==> config.mk <==
export PLATFORM = ihp-sg13g2
export DESIGN_NAME = hazard_stall_ctrl
export DESIGN_NICKNAME = d
export VERILOG_FILES = /design/src/rtl/hazard_stall_ctrl.sv
export SDC_FILE = /design/constraint.sdc
export NUM_CORES = 1
export LEC_CHECK = 0
export ABC_AREA = 1
export BUFFER_PORTS_ARGS = -buffer_cell sg13g2_buf_1
export CORE_ASPECT_RATIO = 1.4
export CORE_UTILIZATION = 50
export CTS_CLUSTER_DIAMETER = 100
export CTS_CLUSTER_SIZE = 4
export DETAILED_ROUTE_END_ITERATION = 8
export GPL_ROUTABILITY_DRIVEN = 0
export PLACE_DENSITY = 0.75
export REMOVE_ABC_BUFFERS = 1
export SETUP_SLACK_MARGIN = 0.4
export SLEW_MARGIN = 20
export SYNTH_ARGS = -nofsm -noshare
export SYNTH_HDL_FRONTEND = slang
export SYNTH_SLANG_ARGS = --single-unit
export TNS_END_PERCENT = 50
==> constraint.sdc <==
create_clock -name clk_i -period 2.7 [get_ports clk_i]
set_input_delay 0.135 -clock clk_i [delete_from_list [all_inputs] [get_ports clk_i]]
set_output_delay 0.135 -clock clk_i [all_outputs]
set_load 0.02 [all_outputs]
==> src/rtl/hazard_stall_ctrl.sv <==
// Hazard sequencer for the 5-stage core: load-use bubbles, HI/LO mult/div occupancy stalls,
// taken-branch flushes, plus saturating stall/flush event counters.
module hazard_stall_ctrl #(
    parameter int MD_LATENCY = 32,
    parameter int CNT_W      = 6,
    parameter int PERF_W     = 32
) (
    input  logic              clk_i,
    input  logic              rst_i,
    input  logic [4:0]        id_rs_i,
    input  logic [4:0]        id_rt_i,
    input  logic              id_uses_rt_i,
    input  logic              id_md_start_i,
    input  logic              id_md_read_i,
    input  logic              ex_mem_read_i,
    input  logic [4:0]        ex_rt_i,
    input  logic              branch_taken_i,
    output logic              pc_write_o,
    output logic              if_id_write_o,
    output logic              id_ex_bubble_o,
    output logic              if_id_flush_o,
    output logic              id_ex_flush_o,
    output logic              md_start_o,
    output logic              md_busy_o,
    output logic              md_done_o,
    output logic [PERF_W-1:0] stall_cnt_o,
    output logic [PERF_W-1:0] flush_cnt_o
);

    typedef enum logic {S_IDLE = 1'b0, S_BUSY = 1'b1} state_t;

    localparam logic [CNT_W-1:0] LP_MD_LOAD = CNT_W'(MD_LATENCY - 1);

    state_t             r_state;
    state_t             w_state_nxt;
    logic [CNT_W-1:0]   r_md_cnt;
    logic [PERF_W-1:0]  r_stall_cnt;
    logic [PERF_W-1:0]  r_flush_cnt;

    logic w_ld_haz;
    logic w_md_haz;
    logic w_stall;
    logic w_md_accept;
    logic w_md_busy;
    logic w_md_done;

    assign w_md_busy = (r_state == S_BUSY);
    assign w_md_done = w_md_busy && (r_md_cnt == '0);

    // A load into $zero never creates a real dependency.
    assign w_ld_haz = ex_mem_read_i && (ex_rt_i != 5'd0) &&
                      ((ex_rt_i == id_rs_i) || (id_uses_rt_i && (ex_rt_i == id_rt_i)));
    assign w_md_haz = w_md_busy && (id_md_read_i || id_md_start_i);

    // A squashed ID instruction cannot stall the pipe.
    assign w_stall     = (w_ld_haz || w_md_haz) && !branch_taken_i;
    assign w_md_accept = id_md_start_i && !w_stall && !branch_taken_i;

    always_ff @(posedge clk_i or posedge rst_i) begin
        if (rst_i) r_state <= S_IDLE;
        else       r_state <= w_state_nxt;
    end

    always_comb begin
        w_state_nxt = r_state;
        unique case (r_state)
            S_IDLE: if (w_md_accept) w_state_nxt = S_BUSY;
            S_BUSY: if (w_md_done)   w_state_nxt = S_IDLE;
        endcase
    end

    always_comb begin
        pc_write_o     = 1'b1;
        if_id_write_o  = 1'b1;
        id_ex_bubble_o = 1'b0;
        if_id_flush_o  = 1'b0;
        id_ex_flush_o  = 1'b0;
        md_start_o     = 1'b0;
        md_busy_o      = 1'b0;
        md_done_o      = 1'b0;
        if (!rst_i) begin
            md_start_o = w_md_accept;
            md_busy_o  = w_md_busy;
            md_done_o  = w_md_done;
            if (branch_taken_i) begin
                if_id_flush_o = 1'b1;
                id_ex_flush_o = 1'b1;
            end else if (w_stall) begin
                pc_write_o     = 1'b0;
                if_id_write_o  = 1'b0;
                id_ex_bubble_o = 1'b1;
            end
        end
    end

    // Busy lasts MD_LATENCY cycles: load LATENCY-1, done fires when the count reaches zero.
    always_ff @(posedge clk_i or posedge rst_i) begin
        if (rst_i) begin
            r_md_cnt <= '0;
        end else if (!w_md_busy && w_md_accept) begin
            r_md_cnt <= LP_MD_LOAD;
        end else if (w_md_busy && (r_md_cnt != '0)) begin
            r_md_cnt <= r_md_cnt - CNT_W'(1);
        end
    end

    always_ff @(posedge clk_i or posedge rst_i) begin
        if (rst_i) begin
            r_stall_cnt <= '0;
            r_flush_cnt <= '0;
        end else begin
            if (w_stall && (r_stall_cnt != '1))
                r_stall_cnt <= r_stall_cnt + PERF_W'(1);
            if (branch_taken_i && (r_flush_cnt != '1))
                r_flush_cnt <= r_flush_cnt + PERF_W'(1);
        end
    end

    assign stall_cnt_o = r_stall_cnt;
    assign flush_cnt_o = r_flush_cnt;

endmodule

==> ihp-sg13g2_excerpts/config.mk <==
# Excerpt of ihp-sg13g2/config.mk
# The design's config.mk overrides what is set with ?=.
export DONT_USE_CELLS += \
sg13g2_lgcp_1 \
sg13g2_sighold \
sg13g2_slgcp_1 \
sg13g2_dfrbp_2
export IO_PLACER_V ?= Metal2
export IO_PLACER_H ?= Metal3
export MIN_ROUTING_LAYER    ?= Metal2
export MAX_ROUTING_LAYER    ?= Metal5
==> ihp-sg13g2_excerpts/tech.lef <==
# Excerpt of ihp-sg13g2/lef/sg13g2_tech.lef
LAYER Metal1
  TYPE ROUTING ;
  DIRECTION HORIZONTAL ;
  PITCH 0.42 ;
  WIDTH 0.16 ;
END Metal1
LAYER Metal2
  TYPE ROUTING ;
  DIRECTION VERTICAL ;
  PITCH 0.48 ;
  WIDTH 0.20 ;
END Metal2
LAYER Metal3
  TYPE ROUTING ;
  DIRECTION HORIZONTAL ;
  PITCH 0.42 ;
  WIDTH 0.20 ;
END Metal3
LAYER Metal4
  TYPE ROUTING ;
  DIRECTION VERTICAL ;
  PITCH 0.48 ;
  WIDTH 0.20 ;
END Metal4
LAYER Metal5
  TYPE ROUTING ;
  DIRECTION HORIZONTAL ;
  PITCH 0.42 ;
  WIDTH 0.20 ;
END Metal5
# Excerpt of ihp-sg13g2/lef/sg13g2_stdcell.lef
SITE CoreSite
  CLASS CORE ;
  SIZE 0.48 BY 3.78 ;
END CoreSite
==> ihp-sg13g2_excerpts/setRC.tcl <==
# Excerpt of ihp-sg13g2/setRC.tcl
# kohm/um and pF/um, for estimates until the routed wires are extracted.
set_layer_rc -layer Metal2 -resistance 2.53519E-03 -capacitance 1.69121E-04
set_layer_rc -layer Metal3 -resistance 1.54329E-03 -capacitance 1.82832E-04
set_layer_rc -layer Metal4 -resistance 6.31424E-04 -capacitance 1.66454E-04
set_layer_rc -layer Metal5 -resistance 6.84051E-04 -capacitance 8.57431E-05
set_wire_rc -signal -resistance 2.07259E-03 -capacitance 1.73072E-04
set_wire_rc -clock -resistance 2.48603E-03 -capacitance 1.44812E-04
==> ihp-sg13g2_excerpts/cells.lib <==
/* Parts of the Liberty data used for synthesis and timing (excerpt, values as in the source). It
   holds, for a selection of cell families, the type with the most total area after synthesis of run
   1. Some cells of the worst setup path after synthesis of run 1 are included. Some of that path's
   arcs have their delay table, with only the index points near the path's slews and loads. Other
   cells, attributes and tables are omitted. */
/* ihp-sg13g2/lib/sg13g2_stdcell_typ_1p20V_25C.lib */
library (sg13g2_stdcell_typ_1p20V_25C) {
  delay_model : table_lookup;
  capacitive_load_unit (1,pf);
  leakage_power_unit : "1pW";
  time_unit : "1ns";
  voltage_unit : "1V";
  nom_temperature : 25;
  nom_voltage : 1.2;
  operating_conditions (sg13g2_stdcell_typ_1p20V_25C) {
    process : 1;
    temperature : 25;
    voltage : 1.2;
  }
  lu_table_template (TIMING_DELAY_7x7ds1) {
    variable_1 : input_net_transition;
    variable_2 : total_output_net_capacitance;
  }
  cell (sg13g2_buf_8) {
    area : 23.5872;
    pin (X) {
      direction : "output";
      function : "A";
      timing () {
        related_pin : "A";
        timing_sense : positive_unate;
        timing_type : combinational;
        cell_rise (TIMING_DELAY_7x7ds1) {
          index_1 ("0.0186, 0.0966");
          index_2 ("0.001, 0.1872, 0.312");
          values ( \
            "0.0558704, 0.128711, 0.172578", \
            "0.0936785, 0.167695, 0.211413" \
          );
        }
      }
    }
    pin (A) {
      direction : "input";
      capacitance : 0.00856578;
    }
  }
  cell (sg13g2_dfrbpq_1) {
    area : 48.9888;
    cell_leakage_power : 510.516;
    pin (Q) {
      direction : "output";
      function : "IQ";
      timing () {
        related_pin : "CLK";
        timing_sense : non_unate;
        timing_type : rising_edge;
        cell_rise (TIMING_DELAY_7x7ds1) {
          index_1 ("0.0186, 0.0966, 0.174");
          index_2 ("0.0234, 0.039");
          values ( \
            "0.221556, 0.264872", \
            "0.259702, 0.303134", \
            "0.28525, 0.328671" \
          );
        }
      }
    }
    pin (CLK) {
      direction : "input";
      capacitance : 0.00276968;
    }
    pin (D) {
      direction : "input";
      capacitance : 0.00141962;
    }
    pin (RESET_B) {
      direction : "input";
      capacitance : 0.00508666;
    }
    ff (IQ,IQN) {
      clear : "RESET_B'";
      clocked_on : "CLK";
      next_state : "D";
    }
  }
  cell (sg13g2_inv_1) {
    area : 5.4432;
    cell_leakage_power : 63.0032;
    pin (Y) {
      direction : "output";
      function : "!(A)";
    }
    pin (A) {
      direction : "input";
      capacitance : 0.00286745;
    }
  }
  cell (sg13g2_nand2_1) {
    area : 7.2576;
    cell_leakage_power : 81.2456;
    pin (Y) {
      direction : "output";
      function : "!(A*B)";
    }
    pin (A) {
      direction : "input";
      capacitance : 0.00288593;
    }
    pin (B) {
      direction : "input";
      capacitance : 0.00297812;
    }
  }
  cell (sg13g2_nand2_2) {
    area : 10.8864;
    pin (Y) {
      direction : "output";
      function : "!(A*B)";
      timing () {
        related_pin : "A";
        timing_sense : negative_unate;
        timing_type : combinational;
        cell_rise (TIMING_DELAY_7x7ds1) {
          index_1 ("0.0966, 0.174, 0.3294");
          index_2 ("0.001, 0.0468");
          values ( \
            "0.0389719, 0.129352", \
            "0.0479238, 0.162963", \
            "0.0586559, 0.215349" \
          );
        }
      }
    }
    pin (A) {
      direction : "input";
      capacitance : 0.00559162;
    }
    pin (B) {
      direction : "input";
      capacitance : 0.00571313;
    }
  }
  cell (sg13g2_nor3_2) {
    area : 16.3296;
    pin (Y) {
      direction : "output";
      function : "!(A+B+C)";
      timing () {
        related_pin : "C";
        timing_sense : negative_unate;
        timing_type : combinational;
        cell_rise (TIMING_DELAY_7x7ds1) {
          index_1 ("0.0186, 0.0966, 0.174, 0.3294");
          index_2 ("0.001, 0.0468");
          values ( \
            "0.0462979, 0.253526", \
            "0.0695274, 0.282839", \
            "0.0837911, 0.313448", \
            "0.103388, 0.372808" \
          );
        }
      }
    }
    pin (A) {
      direction : "input";
      capacitance : 0.00575969;
    }
    pin (B) {
      direction : "input";
      capacitance : 0.0057518;
    }
    pin (C) {
      direction : "input";
      capacitance : 0.00557185;
    }
  }
  cell (sg13g2_o21ai_1) {
    area : 9.072;
    cell_leakage_power : 126.64;
    pin (Y) {
      direction : "output";
      function : "!((A1+A2)*B1)";
      timing () {
        related_pin : "A1";
        timing_sense : negative_unate;
        timing_type : combinational;
        cell_fall (TIMING_DELAY_7x7ds1) {
          index_1 ("0.0186, 0.0966");
          index_2 ("0.001, 0.0234, 0.039");
          values ( \
            "0.0463427, 0.141384, 0.206096", \
            "0.0732122, 0.176555, 0.241735" \
          );
        }
      }
    }
    pin (A1) {
      direction : "input";
      capacitance : 0.00337155;
    }
    pin (A2) {
      direction : "input";
      capacitance : 0.0033406;
    }
    pin (B1) {
      direction : "input";
      capacitance : 0.00320963;
    }
  }
  cell (sg13g2_xnor2_1) {
    area : 14.5152;
    cell_leakage_power : 194.767;
    pin (Y) {
      direction : "output";
      function : "!(A^B)";
    }
    pin (A) {
      direction : "input";
      capacitance : 0.00562179;
    }
    pin (B) {
      direction : "input";
      capacitance : 0.00508831;
    }
  }
}
* Yosys cells after proc, flatten, opt, wreduce, memory -nomap -nowiden
Cells that the tools add are included.
Word-level totals: word-level logic and storage cells 50, bits in registers 71
Operators by class: $add $sub $neg 3, multiplexer cells 16, reductions and logical operators 22, bitwise operators 1, equality and inequality tests 4
Operator list (number):
- 32-bit by 1-bit adder with 32-bit output, second input constant | 2
- 32-bit inequality test, second input constant | 2
- 1-bit two-way mux | 13
- 1-bit logical AND | 12
- 6-bit two-way mux | 2
- 5-bit == test | 2
- 6-bit zero test | 1
- 6-bit nonzero test | 1
- 6-bit by 1-bit subtractor with 6-bit output, second input constant | 1
- 5-bit nonzero test | 1
- 1-bit zero test | 3
- 1-bit logical OR | 3
- 1-bit one-hot mux with 2 select lines | 1
- 2-bit nonzero test | 1
- 1-bit NOT | 1

* Logic depth before layout (Yosys ltp)
Gate-level depths: netlist of run 1.
word-level depth 11, depth in mapped cells 23, mapped depth without buffers 23

* Least setup slack after synthesis of run 1
No wires, ideal clock.
path type flip-flop to flip-flop, start register r_flush_cnt[0], in the netlist flush_cnt_o[0], end register r_flush_cnt[18], in the netlist flush_cnt_o[18], data required time 2.578 ns, data arrival time 2.552 ns, cell stages (with the launch flop) 18, clock period less this slack 2.673 ns, path slack 0.027 ns, path buffers 2, library setup time 0.122 ns, cell sequence dfrbpq_1 nand2_2 nor3_2 nand4_1 nor3_2 nand4_1 nor3_2 nand4_1 nor3_2 nand4_1 nor3_2 nand4_1 nor3_2 nand2_2 nand2_2 buf_8 buf_8 o21ai_1
On the way: longest elaborated chain between the ends 2, elaborated cells on any way between the ends 3
Ends and longest elaborated chain:
- start: declaration | line 38 | logic [PERF_W-1:0] r_flush_cnt;
- start signal: assignment | line 115 | r_flush_cnt <= r_flush_cnt + PERF_W'(1);
- parallel branches: the longest is 2 deep, another holds 32-bit by 1-bit adder with 32-bit output
Several ways; the timed one is not identified. A chain may end at the register's enable or synchronous reset.

* Final worst setup path of run 1
start register r_flush_cnt[3], in the netlist flush_cnt_o[3], end register r_flush_cnt[11], in the netlist flush_cnt_o[11]
The elaborated chain is that of the path after synthesis.

* The excerpt's cells in the synthesized netlist of run 1
Cells by type:
- dfrbpq_1 | number 71, area of all instances 3478.2 um^2
- xnor2_1 | number 48, area of all instances 696.7 um^2
- nand2_1 | number 83, area of all instances 602.4 um^2
- o21ai_1 | number 50, area of all instances 453.6 um^2
- inv_1 | number 51, area of all instances 277.6 um^2
- nor3_2 | number 9, area of all instances 147.0 um^2
- buf_8 | number 2, area of all instances 47.2 um^2
- nand2_2 | number 3, area of all instances 32.7 um^2
- other types (14) | number 122, area of all instances 1114.0 um^2
- all cells | number 439, area of all instances 6849.4 um^2

* Slew, load and delay along the worst setup path after synthesis of run 1
No wires, ideal clock.
Start of the path: path type flip-flop to flip-flop, launch clock arrival 0.0000 ns
Arc by arc:
- dfrbpq_1 | arc CLK->Q, edge in and out rise->rise, input transition 0.0000 ns, fanout 4, load capacitance 0.0343 pF, arc delay 0.2426 ns
- nand2_2 | arc A->Y, edge in and out rise->fall, input transition 0.1466 ns, fanout 3, load capacitance 0.0111 pF, arc delay 0.0864 ns
- nor3_2 | arc C->Y, edge in and out fall->rise, input transition 0.0657 ns, fanout 4, load capacitance 0.0138 pF, arc delay 0.1195 ns
- nand4_1 | arc A->Y, edge in and out rise->fall, input transition 0.1272 ns, fanout 3, load capacitance 0.0114 pF, arc delay 0.1797 ns
- nor3_2 | arc C->Y, edge in and out fall->rise, input transition 0.1709 ns, fanout 4, load capacitance 0.0138 pF, arc delay 0.1474 ns
- nand4_1 | arc A->Y, edge in and out rise->fall, input transition 0.1408 ns, fanout 3, load capacitance 0.0111 pF, arc delay 0.1813 ns
- nor3_2 | arc C->Y, edge in and out fall->rise, input transition 0.1688 ns, fanout 3, load capacitance 0.0084 pF, arc delay 0.1196 ns
- nand4_1 | arc A->Y, edge in and out rise->fall, input transition 0.1097 ns, fanout 3, load capacitance 0.0114 pF, arc delay 0.1740 ns
- nor3_2 | arc C->Y, edge in and out fall->rise, input transition 0.1676 ns, fanout 4, load capacitance 0.0128 pF, arc delay 0.1416 ns
- nand4_1 | arc A->Y, edge in and out rise->fall, input transition 0.1347 ns, fanout 4, load capacitance 0.0165 pF, arc delay 0.2265 ns
- nor3_2 | arc C->Y, edge in and out fall->rise, input transition 0.2213 ns, fanout 4, load capacitance 0.0128 pF, arc delay 0.1522 ns
- nand4_1 | arc A->Y, edge in and out rise->fall, input transition 0.1422 ns, fanout 4, load capacitance 0.0162 pF, arc delay 0.2264 ns
- nor3_2 | arc C->Y, edge in and out fall->rise, input transition 0.2190 ns, fanout 3, load capacitance 0.0137 pF, arc delay 0.1564 ns
- nand2_2 | arc A->Y, edge in and out rise->fall, input transition 0.1468 ns, fanout 7, load capacitance 0.0234 pF, arc delay 0.1232 ns
- nand2_2 | arc A->Y, edge in and out fall->rise, input transition 0.0991 ns, fanout 2, load capacitance 0.0126 pF, arc delay 0.0623 ns
- buf_8 | arc A->X, edge in and out rise->rise, input transition 0.0502 ns, fanout 10, load capacitance 0.0351 pF, arc delay 0.0846 ns
- buf_8 | arc A->X, edge in and out rise->rise, input transition 0.0322 ns, fanout 10, load capacitance 0.0346 pF, arc delay 0.0756 ns
- o21ai_1 | arc A1->Y, edge in and out rise->fall, input transition 0.0312 ns, fanout 1, load capacitance 0.0014 pF, arc delay 0.0525 ns
End of the path: data arrival time 2.5519 ns, data required time 2.5784 ns, path slack 0.0266 ns

==> flow_summary.toml, run 1 <==
[critical_path]
crit_required_ps = 2920
cpMostUsedCell = "buf_1"
crit_buf_inv = 24
crit_type = "flop to flop"
crit_fanout = 3
cp_slowest_stage_delay_ps = 200
cp_top_family = "buffers and inverters"
cp_data_arrival_time_ps = 2920
critPathCaptureType = "flop"
critPathLaunchType = "flop"
crit_path_top_delay_cell = "dfrbpq_2"

[placement]
dp_cells = 563
post-place-ws_ps = -88.2
numPortBuffers = 93
placed_cell_area_sq_um = 7720
dp_hpwl_um = 9590

[grt]
grt_max_degree = 17
grt_pass1_vias = 3561
globalRouteTotalUtil = 0.0858
grt_overflow_total = 0
antenna_found_initial = 0
grt_first_pass_wirelength_um = 22500

[route]
top_layer = "Metal4"
viasPerCell = 5.59
wl_metal2_um = 9260
drt_iter0_drc = 267
vias = 3803
wl_per_cell_um = 23.7
routed_wl_um = 16100
wl_metal3_um = 5960
firstDrtPassIters = 4
wl_metal4_um = 883
drc = 0
ant_nets = 0

[timing]
drv_fanout = 1
tightest_slew_ps = 422
hold_violations = 0
setup_ws_ps = -2.84
finalSetupViolCount = 1
finClkSkew_ps = 7.65
relSlewSlack = 0.832
setup_tns_ps = -2.84
period_minus_slack_ps = 2700
max_freq_ghz = 0.370
hold_slack_ps = 107
timing.final.crit_share = 1.00
final_max_slew_viol_count = 0
rsz0062_at_grt = "yes"

[clock_network]
htreeDepth = 4
clkTransAtPathRegs_ps = 30
cts_buffer_depth = 2
cts.sinks = 71
ctsRootBufferMaster = "buf_4"
numCtsBuffers = 17
cts_tree = "done"
clock_latency_ps = 340

[pwr]
p_total_mw = 2.99
peakVddDrop_uv = 3900
p_per_area_nw_per_um2 = 301
p_leak_nw = 306

[final_layout]
fin_util = 0.743
diodes = 0
final_cells = 680
syn2layout_area_growth_pct = 45.2
nFillCells = 532
seq_area_sq_um = 3490
nets = 695
multi_input_area_sq_um = 3240
drive_above_1_share = 0.235
final_area_sq_um = 9950

[yosys]
yosys_warnings = 1
synth_seq_cells = 71
netlist_instances = 439
avgSynthCellArea_sq_um = 15.6
synth.distinct_cells = 22
syn_area_sq_um = 6850
synth.yosys.seq_area_share = 0.508

[outcome]
violations = "fanout limit, setup timing"
outcome = "complete, but fails checks"

[worst_hold_path]
hold_class = "primary input to flop"

[floorplan]
io_pins = 94
dieArea_sq_um = 23200
die_h_um = 173
die_w_um = 134
core-area_sq_um = 13400
nWellTaps = 0
floorplan.initialDensity = 0.512
rows = 36

[flow_run]
max_cap_violations = 0
## synth_stat cells
cell type / count / share of area
a21oi_1: 9 / 0.012
and2_1: 4 / 0.0053
and3_1: 1 / 0.0019
buf_1: 10 / 0.011
buf_4: 2 / 0.0042
buf_8: 2 / 0.0069
dfrbpq_1: 71 / 0.51
inv_1: 51 / 0.041
nand2_1: 83 / 0.088
nand2_2: 3 / 0.0048
nand2b_1: 8 / 0.011
nand3_1: 12 / 0.016
nand3b_1: 1 / 0.0019
nand4_1: 11 / 0.017
nor2_1: 32 / 0.034
nor2b_1: 9 / 0.012
nor3_1: 14 / 0.019
nor3_2: 9 / 0.021
nor4_1: 1 / 0.0016
o21ai_1: 50 / 0.066
xnor2_1: 48 / 0.10
xor2_1: 8 / 0.017
## report_power, final
| group | switching [mW] | total (mW) | internal [mW] |
|---|---|---|---|
| Sequential | 0.0650 | 1.66 | 1.59 |
| Clock | 0.292 | 0.749 | 0.457 |
| Combinational | 0.301 | 0.586 | 0.285 |
| Total | 0.658 | 2.99 | 2.33 |
## cell type report
type	count	share of cell area
Sequential cell	71	0.350
Multi-Input combinational cell	303	0.325
Timing Repair Buffer	229	0.252
Clock buffer	17	0.0394
Inverter	51	0.0283
Clock inverter	9	0.00492
## logic make-up after synthesis
group | count (synthesis) | share of synthesized area
buffers and inverters | 65 | 0.0623
AND/OR/NAND/NOR | 188 | 0.233
AO/OA/AOI/OAI | 59 | 0.0781
flip-flops | 71 | 0.508
XOR/XNOR | 56 | 0.119
## final timing paths
check                                                 from                           to  slack, ps  cells after the start
worst max-delay path            flush_cnt_o[3]$_DFFE_PP0P_  flush_cnt_o[11]$_DFFE_PP0P_         -3                     30
worst min-delay path                         id_md_start_i            r_state$_DFF_PP0_        110                      3
worst max register to register  flush_cnt_o[3]$_DFFE_PP0P_  flush_cnt_o[11]$_DFFE_PP0P_         -3                     30
worst min register to register     r_md_cnt[5]$_DFFE_PP0P_      r_md_cnt[5]$_DFFE_PP0P_        280                      2
max in group asynchronous                            rst_i  stall_cnt_o[11]$_DFFE_PP0P_       1850                      5
min in group asynchronous                            rst_i  flush_cnt_o[13]$_DFFE_PP0P_        180                      2
## cells in the final DEF, fill, tap and decap left out
master	instances
buf_16	13
dfrbpq_1	67
and2_1	4
xor2_1	8
nand2_2	55
nor2b_1	6
nand2_1	31
nand3b_1	1
buf_4	1
inv_2	2
a21oi_2	3
a21oi_1	6
buf_2	20
nor2_1	23
buf_8	35
nand4_1	11
nor2_2	9
xnor2_1	48
and3_1	1
o21ai_1	50
nor4_1	1
nand2b_1	8
nor3_2	15
nor3_1	8
buf_1	177
nor2b_2	3
inv_1	58
nand3_1	12
dfrbpq_2	4
## registers in the layout, summed over array words and instances, names as in the netlist
register     count
stall_cnt_o     32
r_state          1
flush_cnt_o     32
r_md_cnt         6
## metal layers
layer	vias up	GRT usage
Metal1	1935	-
Metal3	127	0.117
Metal2	1741	0.235
Metal4	0	0.00490
Metal5	-	0
## timing repair
action | in CTS | in global routing
endpoints found under the setup margin | 64 | 64
setup buffers | 63 | 28
pin swaps | 18 | 36
hold buffers | 0 | 0
resized for setup | 53 | 113
## worst register-to-register path, delay by kind of cell, from the launching register on
kind / cells / stage delay, ps
simple gates: 5 / 650
buf+inv: 24 / 1630
flops: 1 / 200
xor+xnor: 1 / 100
(Power assumes the default switching activity.)
==> inputs of run 2 (changes only) <==
--- a/config.mk
+++ b/config.mk
@@ -5,15 +5,15 @@
 export SDC_FILE = /design/constraint.sdc
 export NUM_CORES = 1
 export LEC_CHECK = 0
-export ABC_AREA = 1
+export ABC_AREA = 0
 export BUFFER_PORTS_ARGS = -buffer_cell sg13g2_buf_1
 export CORE_ASPECT_RATIO = 1.4
-export CORE_UTILIZATION = 50
+export CORE_UTILIZATION = 40
 export CTS_CLUSTER_DIAMETER = 100
 export CTS_CLUSTER_SIZE = 4
 export DETAILED_ROUTE_END_ITERATION = 8
 export GPL_ROUTABILITY_DRIVEN = 0
-export PLACE_DENSITY = 0.75
+export PLACE_DENSITY = 0.76
 export REMOVE_ABC_BUFFERS = 1
 export SETUP_SLACK_MARGIN = 0.4
 export SLEW_MARGIN = 20
==> flow_summary.toml, run 2 <==
[grt]
grt_overflow_total = 0
globalRouteTotalUtil = 0.0614
antenna_found_initial = 0
grt_pass1_vias = 2622
grt_first_pass_wirelength_um = 17500
grt_max_degree = 17

[timing]
relSlewSlack = 0.848
setup_tns_ps = 0
drv_fanout = 1
hold_violations = 0
final_max_slew_viol_count = 0
setup_ws_ps = 859
finalSetupViolCount = 0
tightest_slew_ps = 381
finClkSkew_ps = 4.01
max_freq_ghz = 0.543
timing.final.crit_share = 0.682
period_minus_slack_ps = 1840
rsz0062_at_grt = "no"

[floorplan]
die_h_um = 182
floorplan.initialDensity = 0.410
io_pins = 94
nWellTaps = 0
die_w_um = 140
core-area_sq_um = 15000
rows = 38
dieArea_sq_um = 25400

[outcome]
violations = "fanout limit"
outcome = "complete, but fails checks"

[clock_network]
cts_tree = "done"
clkTransAtPathRegs_ps = 30
ctsRootBufferMaster = "buf_8"
ctsHoldBuffers = 0
cts_setup_buffers = 0
cts.sinks = 71
post_cts_resized = 0
clock_latency_ps = 290
cts_buffer_depth = 2
numCtsBuffers = 17
htreeDepth = 4

[critical_path]
crit_type = "flop to flop"
rr_startpoint = "flush_cnt_o[22]$_DFFE_PP0P_"
crit_start = "flush_cnt_o[22]$_DFFE_PP0P_"
critPathLaunchType = "flop"
cp_cell_sequence = "and4_1 -> nand4_1 -> nor4_2 -> nand4_1 -> and2_2 -> nand2_2 -> xnor2_1"
critPathCaptureType = "flop"
crit_path_top_delay_cell = "nand4_1"
cpMostUsedCell = "nand4_1"
cp_slowest_stage_delay_ps = 380
cp_data_arrival_time_ps = 2010
crit_required_ps = 2870
crit_fanout = 7

[pwr]
p_leak_nw = 510
p_seq_frac = 0.517
pwr-share-comb = 0.101
p_total_mw = 3.27
clkPwrFrac = 0.382
p_int_mw = 2.63
switching_share = 0.195
p_sw_mw = 0.636
peakVddDrop_uv = 4460
p_per_area_nw_per_um2 = 429

[yosys]
synth_common_cells = "71 x dfrbpq_1, 46 x xnor2_1, 25 x nand3_1"
avgSynthCellArea_sq_um = 19.5
synth.distinct_cells = 30
yosys_warnings = 1
synth_area_leader_cell = "dfrbpq_1"
synth_most_common_cell = "dfrbpq_1"
synthFlopType = "dfrbpq_1"
synth.yosys.seq_area_share = 0.567
synth_seq_cells = 71
synthDominantCellAreaShare = 0.567
netlist_instances = 315
syn_area_sq_um = 6140
synthTopCellsByArea = "dfrbpq_1 57%, xnor2_1 11%, xor2_1 4.3%"

[final_layout]
diodes = 0
drive_above_1_share = 0.0522
nFillCells = 827
nets = 456
syn2layout_area_growth_pct = 24.1
final_common_cell = "buf_1"
seq_area_sq_um = 3480
final_cell_mix = "108 x buf_1, 71 x dfrbpq_1, 46 x xnor2_1, 25 x nand3_1, 24 x nand2_1"
multi_input_area_sq_um = 2510

[route]
viasPerCell = 5.64
wl_per_cell_um = 24.9
firstDrtPassIters = 4
wl_metal2_um = 6280
ant_nets = 0
drc = 0
drt_iter0_drc = 129
routed_wl_um = 11000
wl_metal4_um = 97
wl_metal3_um = 4610
vias = 2486

[placement]
dp_hpwl_um = 8770
post-place-ws_ps = 852
numPortBuffers = 93

[worst_hold_path]
hold_start = "branch_taken_i"
hold_class = "primary input to flop"

[flow_run]
max_cap_violations = 0
==> run 2: cell count changes in the layout (fill, tap and decap cells not counted), sizes merged, moves of 9 or more <==
cell / previous run / this run
nand4: 11 / 20
xor2: 8 / 18
inv: 60 / 18
nand2: 86 / 25
nor2: 32 / 18
nor3: 23 / 8
o21ai: 50 / 9
buf: 246 / 125
nand3: 12 / 25
==> run 2: path summary, 6_finish.rpt <==
check | slack [ps] | cells past startpoint | endpoint
worst max-delay path | 860 | 7 | flush_cnt_o[3]$_DFFE_PP0P_
worst min-delay path | 150 | 3 | flush_cnt_o[1]$_DFFE_PP0P_
worst max register to register | 860 | 7 | flush_cnt_o[3]$_DFFE_PP0P_
worst min register to register | 280 | 2 | r_md_cnt[5]$_DFFE_PP0P_
max in group asynchronous | 1750 | 5 | stall_cnt_o[3]$_DFFE_PP0P_
min in group asynchronous | 200 | 2 | r_state$_DFF_PP0_
==> run 2: metal layers <==
metal	GRT usage	share of wire
Metal2	0.164	0.57
Metal3	0.0904	0.42
Metal4	0	0.0088
Metal5	0	0
==> run 2: logic make-up (layout without fill, tap and decap cells) <==
kind of cell | Yosys count | count (layout) | share of synthesized area
flops | 71 | 71 | 0.567
simple gates | 141 | 141 | 0.222
compound gates | 21 | 21 | 0.0319
mux | 1 | 1 | 0.00296
buf+inv | 17 | 143 | 0.0251
xor+xnor | 64 | 64 | 0.151
==> run 2: stage by stage <==
stage | area, sq um | hold slack, ps | cells | util
after floorplan | 6030 | 254 | 307 | -
after global placement | 6820 | 264 | 415 | 0.456
after detailed placement | 6820 | 270 | 415 | 0.456
after CTS | 7620 | 140 | 441 | 0.509
after global routing | 7620 | 165 | 441 | 0.509
final | 7620 | 147 | 441 | 0.509
==> run 2: layout make-up <==
cell class,count,area share
Clock buffer,17,0.0984
Inverter,9,0.00643
Multi-Input combinational cell,227,0.329
Clock inverter,9,0.00643
Sequential cell,71,0.457
Timing Repair Buffer,108,0.103
==> run 2: critical path: cells and delay by family, from the launching register on <==
kind / cells / cell delay, ps
DFF: 1 / 240
xor gates and xnor gates: 1 / 80
and+or+nand+nor: 6 / 1400
==> run 2: power groups by stage <==
| stage | Clock (mW) | Sequential, mW | Combinational, mW |
|---|---|---|---|
| 3_5_place_dp | 0 | 1.70 | 0.336 |
| 3_3_place_gp | 0 | 1.70 | 0.327 |
| 5_1_grt | 1.31 | 1.71 | 0.369 |
| 2_1_floorplan | 0 | 1.73 | 0.178 |
| 4_1_cts | 1.27 | 1.69 | 0.337 |
| 6_report | 1.25 | 1.69 | 0.330 |
